### src/rtl/mcu_subsys_mem_arbiter.sv
// mcu_subsys_mem_arbiter
//   Two-master valid/ready arbiter in front of the single-port MCU SRAM.
//   m0 = CPU bus, m1 = DMA/capture bus. Only one access is in flight at a time.
//   The SRAM answers one cycle after it sees s_valid. s_valid is still high in the
//   completion cycle, so the SRAM raises a second, stale ready one cycle later.
//   The DRAIN state exists to swallow that stale ready.
//   Optional feature: define MCU_SUBSYS_MEM_ARB_TIMEOUT_EN to abort BUSY after
//   TIMEOUT_CYCLES cycles with no s_ready. The aborted access returns 32'hDEAD_BEEF
//   and pulses arb_err.
module mcu_subsys_mem_arbiter #(
  parameter int FIXED_PRIO     = 0,
  parameter int TIMEOUT_CYCLES = 16
) (
  input  logic        clk,
  input  logic        rst_n,
  input  logic        m0_valid,
  output logic        m0_ready,
  input  logic [31:0] m0_addr,
  input  logic [31:0] m0_wdata,
  input  logic [3:0]  m0_wstrb,
  output logic [31:0] m0_rdata,
  input  logic        m1_valid,
  output logic        m1_ready,
  input  logic [31:0] m1_addr,
  input  logic [31:0] m1_wdata,
  input  logic [3:0]  m1_wstrb,
  output logic [31:0] m1_rdata,
  output logic        s_valid,
  input  logic        s_ready,
  output logic [31:0] s_addr,
  output logic [31:0] s_wdata,
  output logic [3:0]  s_wstrb,
  input  logic [31:0] s_rdata,
  output logic [1:0]  grant,
  output logic        arb_err
);
  localparam int NM = 2;

  typedef enum logic [1:0] {
    ST_IDLE  = 2'd0,
    ST_BUSY  = 2'd1,
    ST_DRAIN = 2'd2
  } state_t;

  if (TIMEOUT_CYCLES < 1) begin : g_bad_timeout
    $error("TIMEOUT_CYCLES must be at least 1");
  end

  state_t               r_state;
  logic                 r_last_grant;   // index of the master granted last
  logic                 r_owner;        // index of the master owning the access
  logic                 r_s_valid;
  logic [31:0]          r_s_addr;
  logic [31:0]          r_s_wdata;
  logic [3:0]           r_s_wstrb;
  logic [NM-1:0]        r_grant;
  logic [NM-1:0]        r_m_ready;
  logic [NM-1:0][31:0]  r_m_rdata;

  logic [NM-1:0]        w_req;
  logic                 w_owner;
  logic [31:0]          w_addr;
  logic [31:0]          w_wdata;
  logic [3:0]           w_wstrb;

`ifdef MCU_SUBSYS_MEM_ARB_TIMEOUT_EN
  localparam int CW = (TIMEOUT_CYCLES > 2) ? $clog2(TIMEOUT_CYCLES) : 1;
  localparam logic [CW-1:0] TO_LAST = CW'(TIMEOUT_CYCLES - 1);
  logic [CW-1:0]        r_busy_cnt;
  logic                 r_arb_err;
  logic                 w_timeout;
  assign w_timeout = (r_busy_cnt == TO_LAST);
`endif

  assign w_req = {m1_valid, m0_valid};

  // Choose the next owner. Round-robin alternates on a tie; fixed priority favours m0.
  always_comb begin
    w_owner = 1'b0;
    if (&w_req)        w_owner = (FIXED_PRIO != 0) ? 1'b0 : ~r_last_grant;
    else if (w_req[1]) w_owner = 1'b1;
  end

  assign w_addr  = w_owner ? m1_addr  : m0_addr;
  assign w_wdata = w_owner ? m1_wdata : m0_wdata;
  assign w_wstrb = w_owner ? m1_wstrb : m0_wstrb;

  // Access sequencer: IDLE -> BUSY (wait for s_ready) -> DRAIN (drop the stale ready) -> IDLE.
  always_ff @(posedge clk or negedge rst_n) begin
    if (!rst_n) begin
      r_state      <= ST_IDLE;
      r_last_grant <= 1'b1;
      r_owner      <= 1'b0;
      r_s_valid    <= 1'b0;
      r_s_addr     <= '0;
      r_s_wdata    <= '0;
      r_s_wstrb    <= '0;
      r_grant      <= '0;
      r_m_ready    <= '0;
      r_m_rdata    <= '0;
`ifdef MCU_SUBSYS_MEM_ARB_TIMEOUT_EN
      r_busy_cnt   <= '0;
      r_arb_err    <= 1'b0;
`endif
    end else begin
`ifdef MCU_SUBSYS_MEM_ARB_TIMEOUT_EN
      r_arb_err <= 1'b0;
`endif
      case (r_state)
        ST_IDLE: begin
          if (|w_req) begin
            r_owner      <= w_owner;
            r_last_grant <= w_owner;
            r_s_addr     <= w_addr;
            r_s_wdata    <= w_wdata;
            r_s_wstrb    <= w_wstrb;
            r_s_valid    <= 1'b1;
            r_grant      <= w_owner ? 2'b10 : 2'b01;
            r_state      <= ST_BUSY;
`ifdef MCU_SUBSYS_MEM_ARB_TIMEOUT_EN
            r_busy_cnt   <= '0;
`endif
          end
        end
        ST_BUSY: begin
          if (s_ready) begin
            r_s_valid          <= 1'b0;
            r_m_ready[r_owner] <= 1'b1;
            r_m_rdata[r_owner] <= s_rdata;
            r_state            <= ST_DRAIN;
          end
`ifdef MCU_SUBSYS_MEM_ARB_TIMEOUT_EN
          else if (w_timeout) begin
            r_s_valid          <= 1'b0;
            r_m_ready[r_owner] <= 1'b1;
            r_m_rdata[r_owner] <= 32'hDEAD_BEEF;
            r_arb_err          <= 1'b1;
            r_state            <= ST_DRAIN;
          end else begin
            r_busy_cnt <= r_busy_cnt + 1'b1;
          end
`endif
        end
        ST_DRAIN: begin
          r_grant   <= '0;
          r_m_ready <= '0;
          r_state   <= ST_IDLE;
        end
        default: r_state <= ST_IDLE;
      endcase
    end
  end

  assign s_valid  = r_s_valid;
  assign s_addr   = r_s_addr;
  assign s_wdata  = r_s_wdata;
  assign s_wstrb  = r_s_wstrb;
  assign grant    = r_grant;
  assign m0_ready = r_m_ready[0];
  assign m1_ready = r_m_ready[1];
  assign m0_rdata = r_m_rdata[0];
  assign m1_rdata = r_m_rdata[1];
`ifdef MCU_SUBSYS_MEM_ARB_TIMEOUT_EN
  assign arb_err  = r_arb_err;
`else
  assign arb_err  = 1'b0;
`endif

endmodule
### config.mk
export PLATFORM = ihp-sg13g2
export DESIGN_NAME = mcu_subsys_mem_arbiter
export DESIGN_NICKNAME = d
export VERILOG_FILES = /design/src/rtl/mcu_subsys_mem_arbiter.sv
export SDC_FILE = /design/constraint.sdc
export NUM_CORES = 1
export LEC_CHECK = 0
export ABC_AREA = 1
export BUFFER_PORTS_ARGS = -buffer_cell sg13g2_buf_2
export CAP_MARGIN = 20
export CORE_MARGIN = 20
export CORE_UTILIZATION = 30
export DETAILED_ROUTE_END_ITERATION = 8
export PLACE_DENSITY = 0.57
export SYNTH_ARGS = -nofsm -noshare
export SYNTH_HDL_FRONTEND = slang
export SYNTH_SLANG_ARGS = --single-unit
### constraint.sdc
create_clock -name clk -period 0.9 [get_ports clk]
set_input_delay 0.09 -clock clk [delete_from_list [all_inputs] [get_ports clk]]
set_output_delay 0.09 -clock clk [all_outputs]
set_load 0.005 [all_outputs]
== Word-level counts from Yosys, hierarchy flattened ==
Index checks and enable logic that the tools add are counted.

* Register bits after elaboration: 141

* Equal/unequal tests: 4
* Order comparisons: 2
* Reduce and logical (&&, ||, !) cells: 13
* Muxes and demuxes: 21
* Bitwise logic cells: 2

{| class="wikitable"
|+ Operators with widths
! cell !! number
|-
| $mux 32 || 3
|-
| $bwmux 64 || 1
|-
| $demux 32 s1 || 1
|-
| $pmux 2 s2 || 3
|-
| $reduce_and 2->1 || 6
|-
| $mux 2 || 5
|-
| $reduce_bool 2->1 || 3
|-
| $mux 1 || 5
|-
| $mux 4 || 1
|-
| $ne 2x2->1 const B || 2
|-
| $reduce_and 3->1 || 1
|-
| $eq 2x1->1 const B || 1
|-
| $eq 2x2->1 const B || 1
|-
| $logic_not 2->1 || 1
|-
| $lt 1x2->1 const B || 1
|-
| $or 2x2->2 || 1
|-
| $pmux 1 s2 || 1
|-
| $reduce_or 2->1 || 1
|-
| $demux 1 s1 || 1
|-
| $ge 1x1->1 const B || 1
|-
| $logic_and 1x1->1 || 1
|-
| $not 1->1 || 1
|}

== Logic depth before layout (Yosys ltp) ==
Gate-level depths: netlist of run 1.

* Word-level depth: 7
* Gate-level depth with buffers: 9

== Worst setup path after synthesis of run 1 ==
Ideal clock, no wire load.

* Path type: register to register
* Start point: reg r_last_grant
* End point: reg r_s_wdata[18] (netlist: s_wdata[18])
* Path buffers: 4
* Period minus slack after synthesis: 0.818 ns
* Required time: 0.775 ns
* Slack: 0.082 ns
* Stages on the path, launching flop included: 10
* Library setup time: 0.125 ns
* Arrival time: 0.693 ns
* Cells stage by stage: dfrbpq_1 > inv_1 > nand2_1 > buf_4 > nand2_2 > buf_8 > buf_8 > buf_8 > nand3_1 > nand3_1

* Longest elaborated chain between the ends: 3

{| class="wikitable"
|+ RTL lines
! element !! RTL line !! RTL
|-
| start: declaration || 50 || <nowiki>logic r_last_grant;</nowiki>
|-
| start signal: assignment || 113 || <nowiki>r_last_grant <= w_owner;</nowiki>
|-
| $not 1->1 || 80 || <nowiki>if (&w_req) w_owner = (FIXED_PRIO != 0) ? 1'b0 : ~r_last_grant;</nowiki>
|-
| $mux 1 || 80 ||
|-
| $mux 32 || 85 || <nowiki>assign w_wdata = w_owner ? m1_wdata : m0_wdata;</nowiki>
|-
| end signal: assignment || 115 || <nowiki>r_s_wdata <= w_wdata;</nowiki>
|-
| end: declaration || 54 || <nowiki>logic [31:0] r_s_wdata;</nowiki>
|}

Every way passes these cells.
A chain may end at the register's enable or synchronous reset.

== Worst setup path after layout of run 1 ==
* Start point: reg r_state[1]
* End point: reg r_m_rdata, in the netlist m0_rdata[0]

* Longest elaborated chain between the ends: 2

{| class="wikitable"
|+ RTL lines
! element !! RTL line !! RTL
|-
| start: declaration || 49 || <nowiki>state_t r_state;</nowiki>
|-
| start signal: assignment || 91 || <nowiki>r_state <= ST_IDLE;</nowiki>
|-
| start signal: assignment || 119 || <nowiki>r_state <= ST_BUSY;</nowiki>
|-
| start signal: assignment || 130 || <nowiki>r_state <= ST_DRAIN;</nowiki>
|-
| $eq 2x1->1 || 109 || <nowiki>case (r_state)</nowiki>
|-
| $reduce_and 2->1 (no line) || -- ||
|-
| end signal: indexed assignment || 129 || <nowiki>r_m_rdata[r_owner] <= s_rdata;</nowiki>
|-
| end: declaration || 58 || <nowiki>logic [NM-1:0][31:0] r_m_rdata;</nowiki>
|}

Every way passes these cells.

==> flow_metrics.py, run 1 <==
metrics = {
    "status": {
        "outcome": "complete, but fails checks",
        "violations": "max-fanout violations, negative setup slack",
    },
    "critical_path": {
        "cp_cell_sequence": "inv_4 -> nand2_2 -> nor2b_2 -> nand2_2 -> buf_8 -> buf_16 -> buf_8 -> o21ai_1",
        "critPathBufInv": 4,
        "setup.worst_path.start": "r_state[1]",
        "critPathRequiredTime_ps": 1140,
        "crit_type": "reg2reg",
        "crit_path_start_kind": "flop",
        "r2r-start": "r_state[1]",
        "crit_path_top_delay_cell": "dfrbpq_2",
        "worst_ep_arrival_time_ps": 1170,
        "cpPeakStageDelay_ps": 190,
        "r2r_slack_ps": -40,
        "crit_path_end_kind": "flop",
        "crit_family": "buffers and inverters",
        "worstPathMaxFanout": 8,
    },
    "placement": {
        "dp_slack_ps": -76.8,
        "portBuffers": 309,
        "placedCellCount": 1069,
        "place_congestion": 0.632,
        "postPlaceCellArea_sq_mm": 0.0159,
        "post-dp-hpwl_um": 28500,
    },
    "job": {
        "maxCapViolCount": 0,
    },
    "pwr": {
        "p_int_mw": 24.6,
        "p_comb_share_pct": 34.8,
        "power.leakage_nw": 1290,
        "seqPwrFrac_pct": 41.9,
        "switching_share_pct": 25.3,
        "powerDensity_mw_per_mm2": 1500,
        "pwr-share-clk_pct": 23.2,
        "finalPower_mw": 32.9,
        "p_switching_mw": 8.32,
        "peakVddDrop_v": 0.0203,
    },
    "clock_network": {
        "root_buffer": "buf_8",
        "cts.path.max_buffers": 3,
        "cts_tree": "done",
        "cts_made_buffers": 49,
        "clock-sinks": 141,
        "path_clk_slew_ps": 30,
        "htreeDepth": 5,
        "clk_latency_ps": 370,
    },
    "route": {
        "wirelength_um": 40100,
        "drt_iter0_markers": 382,
        "avgRoutedWirePerCell_um": 30.5,
        "num_vias": 7364,
        "drc": 0,
        "ant_nets": 0,
        "firstDrtPassIters": 4,
        "via_per_inst": 5.60,
    },
    "sta": {
        "drv_fanout": 1,
        "skew_ps": 9.76,
        "worst_pin_slew_ps": 184,
        "hold_viol": 0,
        "rsz0062_at_grt": "yes",
        "fmax_mhz": 1070,
        "setup_viol": 36,
        "setup_slack_ps": -36.8,
        "slew-limit-headroom_pct": 92.7,
        "fin_crit_sh_pct": 104,
        "fin_crit_ps": 937,
        "finalMaxSlewViolations": 0,
    },
    "layout": {
        "syn2layout_area_growth_pct": 84.8,
        "num_antenna_cells": 0,
        "layout_commonest_cell": "buf_2",
        "finalNetCount": 1478,
        "fillers": 1901,
        "fin_area_sq_mm": 0.0219,
        "finalNonFillerCells": 1316,
        "drive_gt1_share_pct": 43.2,
        "fin_util_pct": 57.3,
        "most-common-layout-cells": "buf_2 (329), dlygate4sd3_1 (170), dfrbpq_1 (139)",
    },
    "global_routing": {
        "antenna_found_initial": 0,
        "grt_pass1_wl_um": 58700,
        "grt.total_usage_pct": 8.99,
        "overflow": 0,
        "grt_pass1_vias": 7830,
        "grt_max_degree": 17,
    },
    "logic_synthesis": {
        "ys_seq_area_share_pct": 58.3,
        "synth_nets": 841,
        "yosysUniqueCellTypes": 18,
        "synth_area_leaders": "dfrbpq_1 (58%), nand3_1 (10%), nand2_1 (8.3%)",
        "yosysTopAreaCell": "dfrbpq_1",
        "synth_top_area_share_pct": 58.3,
        "syn_area_sq_mm": 0.0118,
        "yosys_warnings": 1,
        "avgSynthCellArea_sq_um": 17.7,
        "syn_inst": 668,
        "ys_seq_elements": 141,
    },
    "floorplanning": {
        "fp.dieW_um": 239,
        "num_rows": 51,
        "io_pins": 311,
        "die_area_sq_mm": 0.0570,
        "core_sq_mm": 0.0382,
        "initial_core_util_pct": 31.0,
        "tapcell.inserted": 0,
        "die_y_um": 239,
    },
    "worst_hold_path": {
        "hold_class": "in2reg",
        "hp-start": "m1_valid",
    },
}
==> layer usage <==
metal | vias up | global-route usage [%] | wire, um | part of all wire (%)
Metal5 | - | 0 | 0 | 0
Metal4 | 0 | 0.523 | 1410 | 3.5
Metal2 | 3456 | 21.8 | 20800 | 52
Metal3 | 193 | 14.5 | 17900 | 45
Metal1 | 3715 | - | - | -
==> sequential cells by signal, indices dropped and copies added (netlist names) <==
name and count:
s_addr 32, s_wdata 32, r_last_grant 1, r_m_ready 2, grant 2, r_owner 1, s_valid 1, m0_rdata 32
s_wstrb 4, m1_rdata 32, r_state 2
==> worst reg2reg max path: stages (launching register included) <==
cell      delay, ps
dfrbpq_2        190
inv_4            40
nand2_2          50
nor2b_2          90
nand2_2          70
buf_8           100
buf_16           90
buf_8            70
o21ai_1         100
==> logic make-up after synthesis <==
| logic type | after synthesis | share of synthesized area (%) |
|---|---|---|
| compound gates | 73 | 5.59 |
| buf+inv | 104 | 10.3 |
| flops | 141 | 58.3 |
| other cells | 1 | 0.0613 |
| simple gates | 349 | 25.8 |
==> path summary, 6_finish.rpt <==
kind | to | cells after the start
max | m0_rdata[0] | 8
min in group asynchronous | m0_rdata[8] | 2
max reg2reg | m0_rdata[0] | 8
min reg2reg | m0_rdata[8] | 2
min | s_addr[13] | 4
max in group asynchronous | s_wdata[21] | 5
==> cells in the mapped netlist, drive strengths merged <==
| cell type | number |
|---|---|
| tielo | 1 |
| buf | 62 |
| nor2 | 4 |
| dfrbpq | 141 |
| a21oi | 3 |
| nor2b | 1 |
| inv | 42 |
| nand2 | 139 |
| o21ai | 70 |
| nand3 | 137 |
| nand4 | 68 |
==> power by group through the flow <==
stage                     combinational (mW)  clock (mW)  sequential (mW)
after floorplan                         3.81           0             13.5
after global placement                  8.58           0             13.6
after detailed placement                8.69           0             13.6
after CTS                               10.1        7.73             13.7
after global routing                    12.3        8.05             14.0
final                                   11.5        7.65             13.8
==> through the flow <==
step	hold WS, ps	TNS [ps]
2_1_floorplan	171	0
3_3_place_gp	256	-4650
3_5_place_dp	253	-5280
4_1_cts	-93.8	-2620
5_1_grt	125	-7130
6_report	122	-401
==> cell type report <==
cell class	instances	area, sq um	share of cell area (%)
Clock buffer	49	1500	6.87
Sequential cell	141	6910	31.6
Clock inverter	13	70.8	0.323
Inverter	42	250	1.14
Tie cell	1	7.26	0.0331
Timing Repair Buffer	648	9170	41.9
Multi-Input combinational cell	422	3980	18.2
==> repair_timing <==
action | in CTS | in global routing
hold buffers | 169 | 1
setup buffers | 5 | 10
endpoints found under the setup margin | 131 | 138
pin swaps | 68 | 21
gates resized for setup | 96 | 81
endpoints found under the hold margin | 137 | 2
No activity file was read; power rests on OpenSTA's default activity.
==> run 2, diff against run 1 <==
--- a/config.mk
+++ b/config.mk
@@ -10,8 +10,10 @@
 export CAP_MARGIN = 20
 export CORE_MARGIN = 20
 export CORE_UTILIZATION = 30
+export CTS_CLUSTER_SIZE = 8
 export DETAILED_ROUTE_END_ITERATION = 8
 export PLACE_DENSITY = 0.57
+export RECOVER_POWER = 50
 export SYNTH_ARGS = -nofsm -noshare
 export SYNTH_HDL_FRONTEND = slang
 export SYNTH_SLANG_ARGS = --single-unit
==> run 2 against run 1 <==
Compared with the run above:
- die area unchanged
- cell area down 0.61%
- critical path type unchanged
- via count is essentially flat
- combinational power about the same
- critical endpoint unchanged
- clock skew about the same
- highest routed layer unchanged
- global-route usage is the same
- the run still ends with max-fanout violations, negative setup slack unresolved
- clock power barely moved
==> flow_metrics.py, run 2 (synthesized netlist as in run 1, its figures left out) <==
metrics = {
    "status": {
        "outcome": "complete, but fails checks",
        "violations": "max-fanout violations, negative setup slack",
    },
    "global_routing": {
        "grt.busiest_layer": "Metal2",
        "antenna_found_initial": 0,
        "overflow": 0,
        "grt_max_degree": 17,
        "use_metal4_pct": 0.523,
        "grt.total_usage_pct": 8.99,
        "grt_pass1_vias": 7830,
        "use_metal2_pct": 21.8,
        "grt_pass1_wl_um": 58700,
        "use_metal3_pct": 14.5,
    },
    "route": {
        "drc": 0,
        "drt_iter0_markers": 387,
        "wirelength_um": 40100,
        "ant_nets": 0,
        "avgRoutedWirePerCell_um": 30.5,
        "num_vias": 7367,
        "firstDrtPassIters": 4,
        "via_per_inst": 5.60,
    },
    "sta": {
        "skew_ps": 9.98,
        "drv_fanout": 1,
        "slew-limit-headroom_pct": 90.0,
        "fmax_mhz": 1070,
        "setup_slack_ps": -36.2,
        "fin_crit_ps": 936,
        "hold_viol": 0,
        "whs_ps": 124,
        "worst_pin_slew_ps": 251,
        "finalMaxSlewViolations": 0,
        "setup_viol": 40,
        "fin_crit_sh_pct": 104,
        "rsz0062_at_grt": "yes",
    },
    "clock_network": {
        "cts_tree": "done",
        "cts.path.max_buffers": 3,
        "clock-sinks": 141,
        "path_clk_slew_ps": 30,
        "root_buffer": "buf_8",
        "htreeDepth": 5,
        "cts_made_buffers": 49,
        "clk_latency_ps": 370,
    },
    "floorplanning": {
        "core_sq_mm": 0.0382,
        "num_rows": 51,
        "tapcell.inserted": 0,
        "initial_core_util_pct": 31.0,
        "fp.dieW_um": 239,
        "die_y_um": 239,
        "io_pins": 311,
        "die_area_sq_mm": 0.0570,
    },
    "placement": {
        "post-dp-hpwl_um": 28500,
        "dp_slack_ps": -76.8,
        "place_congestion": 0.632,
        "portBuffers": 309,
    },
    "layout": {
        "drive_gt1_share_pct": 42.5,
        "layout_commonest_cell": "buf_2",
        "num_antenna_cells": 0,
        "fin_util_pct": 56.9,
        "syn2layout_area_growth_pct": 83.7,
        "finalNetCount": 1478,
        "most-common-layout-cells": "buf_2 (328), dlygate4sd3_1 (170), dfrbpq_1 (139)",
    },
    "critical_path": {
        "crit_path_start_kind": "flop",
        "worst_ep_arrival_time_ps": 1170,
        "crit_type": "reg2reg",
        "worstPathMaxFanout": 8,
        "crit_path_end_kind": "flop",
        "critPathRequiredTime_ps": 1130,
    },
    "pwr": {
        "powerDensity_mw_per_mm2": 1510,
        "power.leakage_nw": 1290,
        "peakVddDrop_v": 0.0203,
        "finalPower_mw": 32.8,
    },
    "job": {
        "maxCapViolCount": 0,
    },
    "worst_hold_path": {
        "hold_class": "in2reg",
    },
}
run 2: changes by cell type in the layout (fill, tap and decap cells not counted):
cell / delta
buf_1: +9
buf_8: -8
buf_2: -1
run 2: layer usage:
metal / wire (um) / up-vias
Metal3: 17900 / 216
Metal2: 20700 / 3440
Metal4: 1530 / 0
Metal5: 0 / -
Metal1: - / 3711
run 2: what timing repair did:
item | 4_1_cts | 5_1_grt
gates resized for setup | 96 | 81
endpoints found under the setup margin | 131 | 138
setup buffers | 5 | 10
hold buffers | 169 | 1
hold endpoints to repair | 137 | 2
pin swaps | 68 | 21
run 2: path summary, 6_finish.rpt:
check / startpoint / slack [ps] / end / cells after the start
max: r_state[1] / -40 / m0_rdata[0] / 8
min: m1_valid / 120 / s_addr[13] / 4
max reg2reg: r_state[1] / -40 / m0_rdata[0] / 8
min reg2reg: m0_rdata[8] / 280 / m0_rdata[8] / 2
max in group asynchronous: rst_n / -20 / m0_rdata[22] / 5
min in group asynchronous: rst_n / 410 / m0_rdata[8] / 2
run 2: stage by stage:
stage / cell area [sq um] / TNS (ps) / instances
after floorplan: 11800 / 0 / 668
after global placement: 15900 / -4650 / 1069
after detailed placement: 15900 / -5280 / 1069
after CTS: 21000 / -2620 / 1305
after global routing: 21800 / -8140 / 1316
final: 21800 / -467 / 1316
run 2: power by group:
group          switching (mW)  internal [mW]
logic                    4.78           6.64
clock network            2.33           5.31
registers                1.20           12.6
total                    8.31           24.5
run 2: critical path: stages, from the launching register on:
cell and delay, ps:
dfrbpq_2 190, inv_4 40, nand2_2 50, nor2b_2 90, nand2_2 70, buf_8 100
buf_16 90, buf_8 70, o21ai_1 110
run 2: area by class of cell:
type,count,area [sq um]
sequential,141,6910
clock inverter,13,70.8
fill,1915,16500
tie,1,7.26
timing repair buffer,648,9040
multi-input combinational,422,3980
clock buffer,49,1500
inverter,42,250
==> run 3, diff against run 2 <==
--- a/config.mk
+++ b/config.mk
@@ -12,6 +12,7 @@
 export CORE_UTILIZATION = 30
 export CTS_CLUSTER_SIZE = 8
 export DETAILED_ROUTE_END_ITERATION = 8
+export GPL_TIMING_DRIVEN = 0
 export PLACE_DENSITY = 0.57
 export RECOVER_POWER = 50
 export SYNTH_ARGS = -nofsm -noshare
==> run 3 against run 2 <==
Compared with the run above:
- the flow still finishes with violations (max-fanout violations, negative setup slack)
- via count increased by 3.2%
- fmax down 15%
- worst setup slack worse by 160 ps
- global-route usage is 0.90 points higher
- non-clock buffer count grew 13
- hold slack worse by 74 ps
- first-iteration DRC count rose by 4.9%
- critical path type unchanged
- critical endpoint is now m1_rdata[26]
==> flow_metrics.py, run 3 (synthesized netlist as in run 1, its figures left out) <==
metrics = {
    "layout": {
        "most-common-layout-cells": "buf_2 (334), dlygate4sd3_1 (169), dfrbpq_1 (139)",
        "regArea_sq_mm": 0.00691,
        "num_antenna_cells": 0,
        "layout_commonest_cell": "buf_2",
        "fin_area_sq_mm": 0.0219,
        "finalNonFillerCells": 1329,
        "syn2layout_area_growth_pct": 84.4,
        "drive_gt1_share_pct": 41.5,
        "fin_util_pct": 57.2,
        "fillers": 1892,
        "finalNetCount": 1491,
        "multi_input_area_sq_mm": 0.00396,
    },
    "global_routing": {
        "grt.total_usage_pct": 9.89,
        "grt_pass1_vias": 7915,
        "antenna_found_initial": 0,
        "grt_max_degree": 17,
        "overflow": 0,
        "grt_pass1_wl_um": 63100,
    },
    "clock_network": {
        "htreeDepth": 5,
        "clock-sinks": 141,
        "path_clk_slew_ps": 30,
        "root_buffer": "buf_8",
        "cts_tree": "done",
        "cts_made_buffers": 49,
        "cts.path.max_buffers": 3,
        "clk_latency_ps": 370,
    },
    "critical_path": {
        "worstPathMaxFanout": 8,
        "crit_path_start_kind": "flop",
        "crit_path_end_kind": "flop",
        "r2r_slack_ps": -200,
        "crit_type": "reg2reg",
        "critPathRequiredTime_ps": 1130,
        "worst_ep_arrival_time_ps": 1330,
    },
    "route": {
        "drt_iter0_markers": 406,
        "via_per_inst": 5.72,
        "metal2_length_um": 22300,
        "wirelength_um": 43900,
        "dr_wl_metal4_um": 1790,
        "top_layer": "Metal5",
        "drc": 0,
        "firstDrtPassIters": 4,
        "ant_nets": 0,
        "wl_metal3_um": 19800,
        "avgRoutedWirePerCell_um": 33.0,
        "num_vias": 7603,
    },
    "pwr": {
        "powerDensity_mw_per_mm2": 1520,
        "power.leakage_nw": 1290,
        "p_switching_mw": 8.61,
        "p_int_mw": 24.7,
        "peakVddDrop_v": 0.0375,
        "p_comb_share_pct": 35.7,
        "seqPwrFrac_pct": 41.2,
        "pwr-share-clk_pct": 23.1,
        "switching_share_pct": 25.9,
    },
    "sta": {
        "worst_pin_slew_ps": 257,
        "slew-limit-headroom_pct": 89.8,
        "hold_viol": 0,
        "rsz0062_at_grt": "yes",
        "drv_fanout": 1,
        "fmax_mhz": 911,
        "fin_crit_ps": 1100,
        "setup_viol": 138,
        "setup_slack_ps": -198,
        "fin_crit_sh_pct": 122,
        "whs_ps": 49.2,
        "skew_ps": 8.91,
        "finalMaxSlewViolations": 0,
        "tns_ps": -15890,
    },
    "floorplanning": {
        "die_area_sq_mm": 0.0570,
        "tapcell.inserted": 0,
        "core_sq_mm": 0.0382,
        "fp.dieW_um": 239,
        "num_rows": 51,
        "io_pins": 311,
        "initial_core_util_pct": 31.0,
        "die_y_um": 239,
    },
    "worst_hold_path": {
        "hold_class": "in2reg",
    },
    "job": {
        "maxCapViolCount": 0,
    },
    "status": {
        "outcome": "complete, but fails checks",
        "violations": "max-fanout violations, negative setup slack",
    },
    "placement": {
        "place_congestion": 0.634,
        "portBuffers": 308,
        "placedCellCount": 1057,
        "post-dp-hpwl_um": 30800,
        "postPlaceCellArea_sq_mm": 0.0152,
    },
}
==> run 3: cell types whose count changed in the layout (fill, tap and decap cells not counted), moves of 4 or more <==
cell / previous run / this run
buf_2: 328 / 334
nand2_1: 63 / 70
buf_8: 89 / 73
buf_4: 9 / 13
buf_1: 53 / 67
buf_16: 48 / 54
nand2_2: 76 / 69
==> run 3: power groups by stage <==
| stage | Sequential, mW | Combinational [mW] | Clock, mW |
|---|---|---|---|
| 6_report | 13.7 | 11.9 | 7.71 |
| 3_5_place_dp | 13.5 | 8.26 | 0 |
| 4_1_cts | 13.6 | 11.1 | 7.78 |
| 2_1_floorplan | 13.5 | 3.81 | 0 |
| 3_3_place_gp | 13.6 | 7.76 | 0 |
| 5_1_grt | 13.9 | 12.7 | 8.11 |
==> run 3: worst max-delay path: stages (launching register included) <==
cell and delay, ps:
dfrbpq_2 190, inv_4 30, nand2_2 60, nor2b_2 90
buf_1 100, nand2_2 80, buf_8 100, buf_16 80
buf_16 80, buf_16 70, o21ai_1 80
==> run 3: path summary, 6_finish.rpt <==
| path | start | to | depth (start not counted) |
|---|---|---|---|
| max in group asynchronous | rst_n | s_addr[10] | 4 |
| worst max-delay path | r_state[1] | m1_rdata[26] | 10 |
| min in group asynchronous | rst_n | s_wdata[31] | 2 |
| worst min-delay path | m1_valid | s_addr[4] | 4 |
| worst min register to register | m1_rdata[22] | m1_rdata[22] | 2 |
| worst max register to register | r_state[1] | m1_rdata[26] | 10 |
==> run 3: layer usage <==
layer	global-route usage, %	vias up
Metal4	0.584	3
Metal1	-	3744
Metal5	0	-
Metal3	15.8	227
Metal2	24.1	3629
==> run 3: area by class of cell <==
type | instances | area share, %
Tie cell | 1 | 0.0332
Timing Repair Buffer | 601 | 35.4
Sequential cell | 141 | 31.6
Buffer | 60 | 6.35
Inverter | 42 | 1.21
Clock buffer | 49 | 6.88
Multi-Input combinational cell | 422 | 18.1
Clock inverter | 13 | 0.324
==> run 3: metrics by stage <==
step | worst slack, ps | power [mW]
after floorplan | 81.8 | 17.3
after global placement | -1300 | 21.3
after detailed placement | -542 | 21.8
after CTS | -165 | 32.6
after global routing | -270 | 34.8
final | -198 | 33.3
==> run 3: timing repair <==
action	in CTS	in global routing
hold buffers	168	1
endpoints found under the hold margin	134	2
pin swaps	35	25
resized for setup	218	47
setup buffers	35	13
endpoints found under the setup margin	139	140
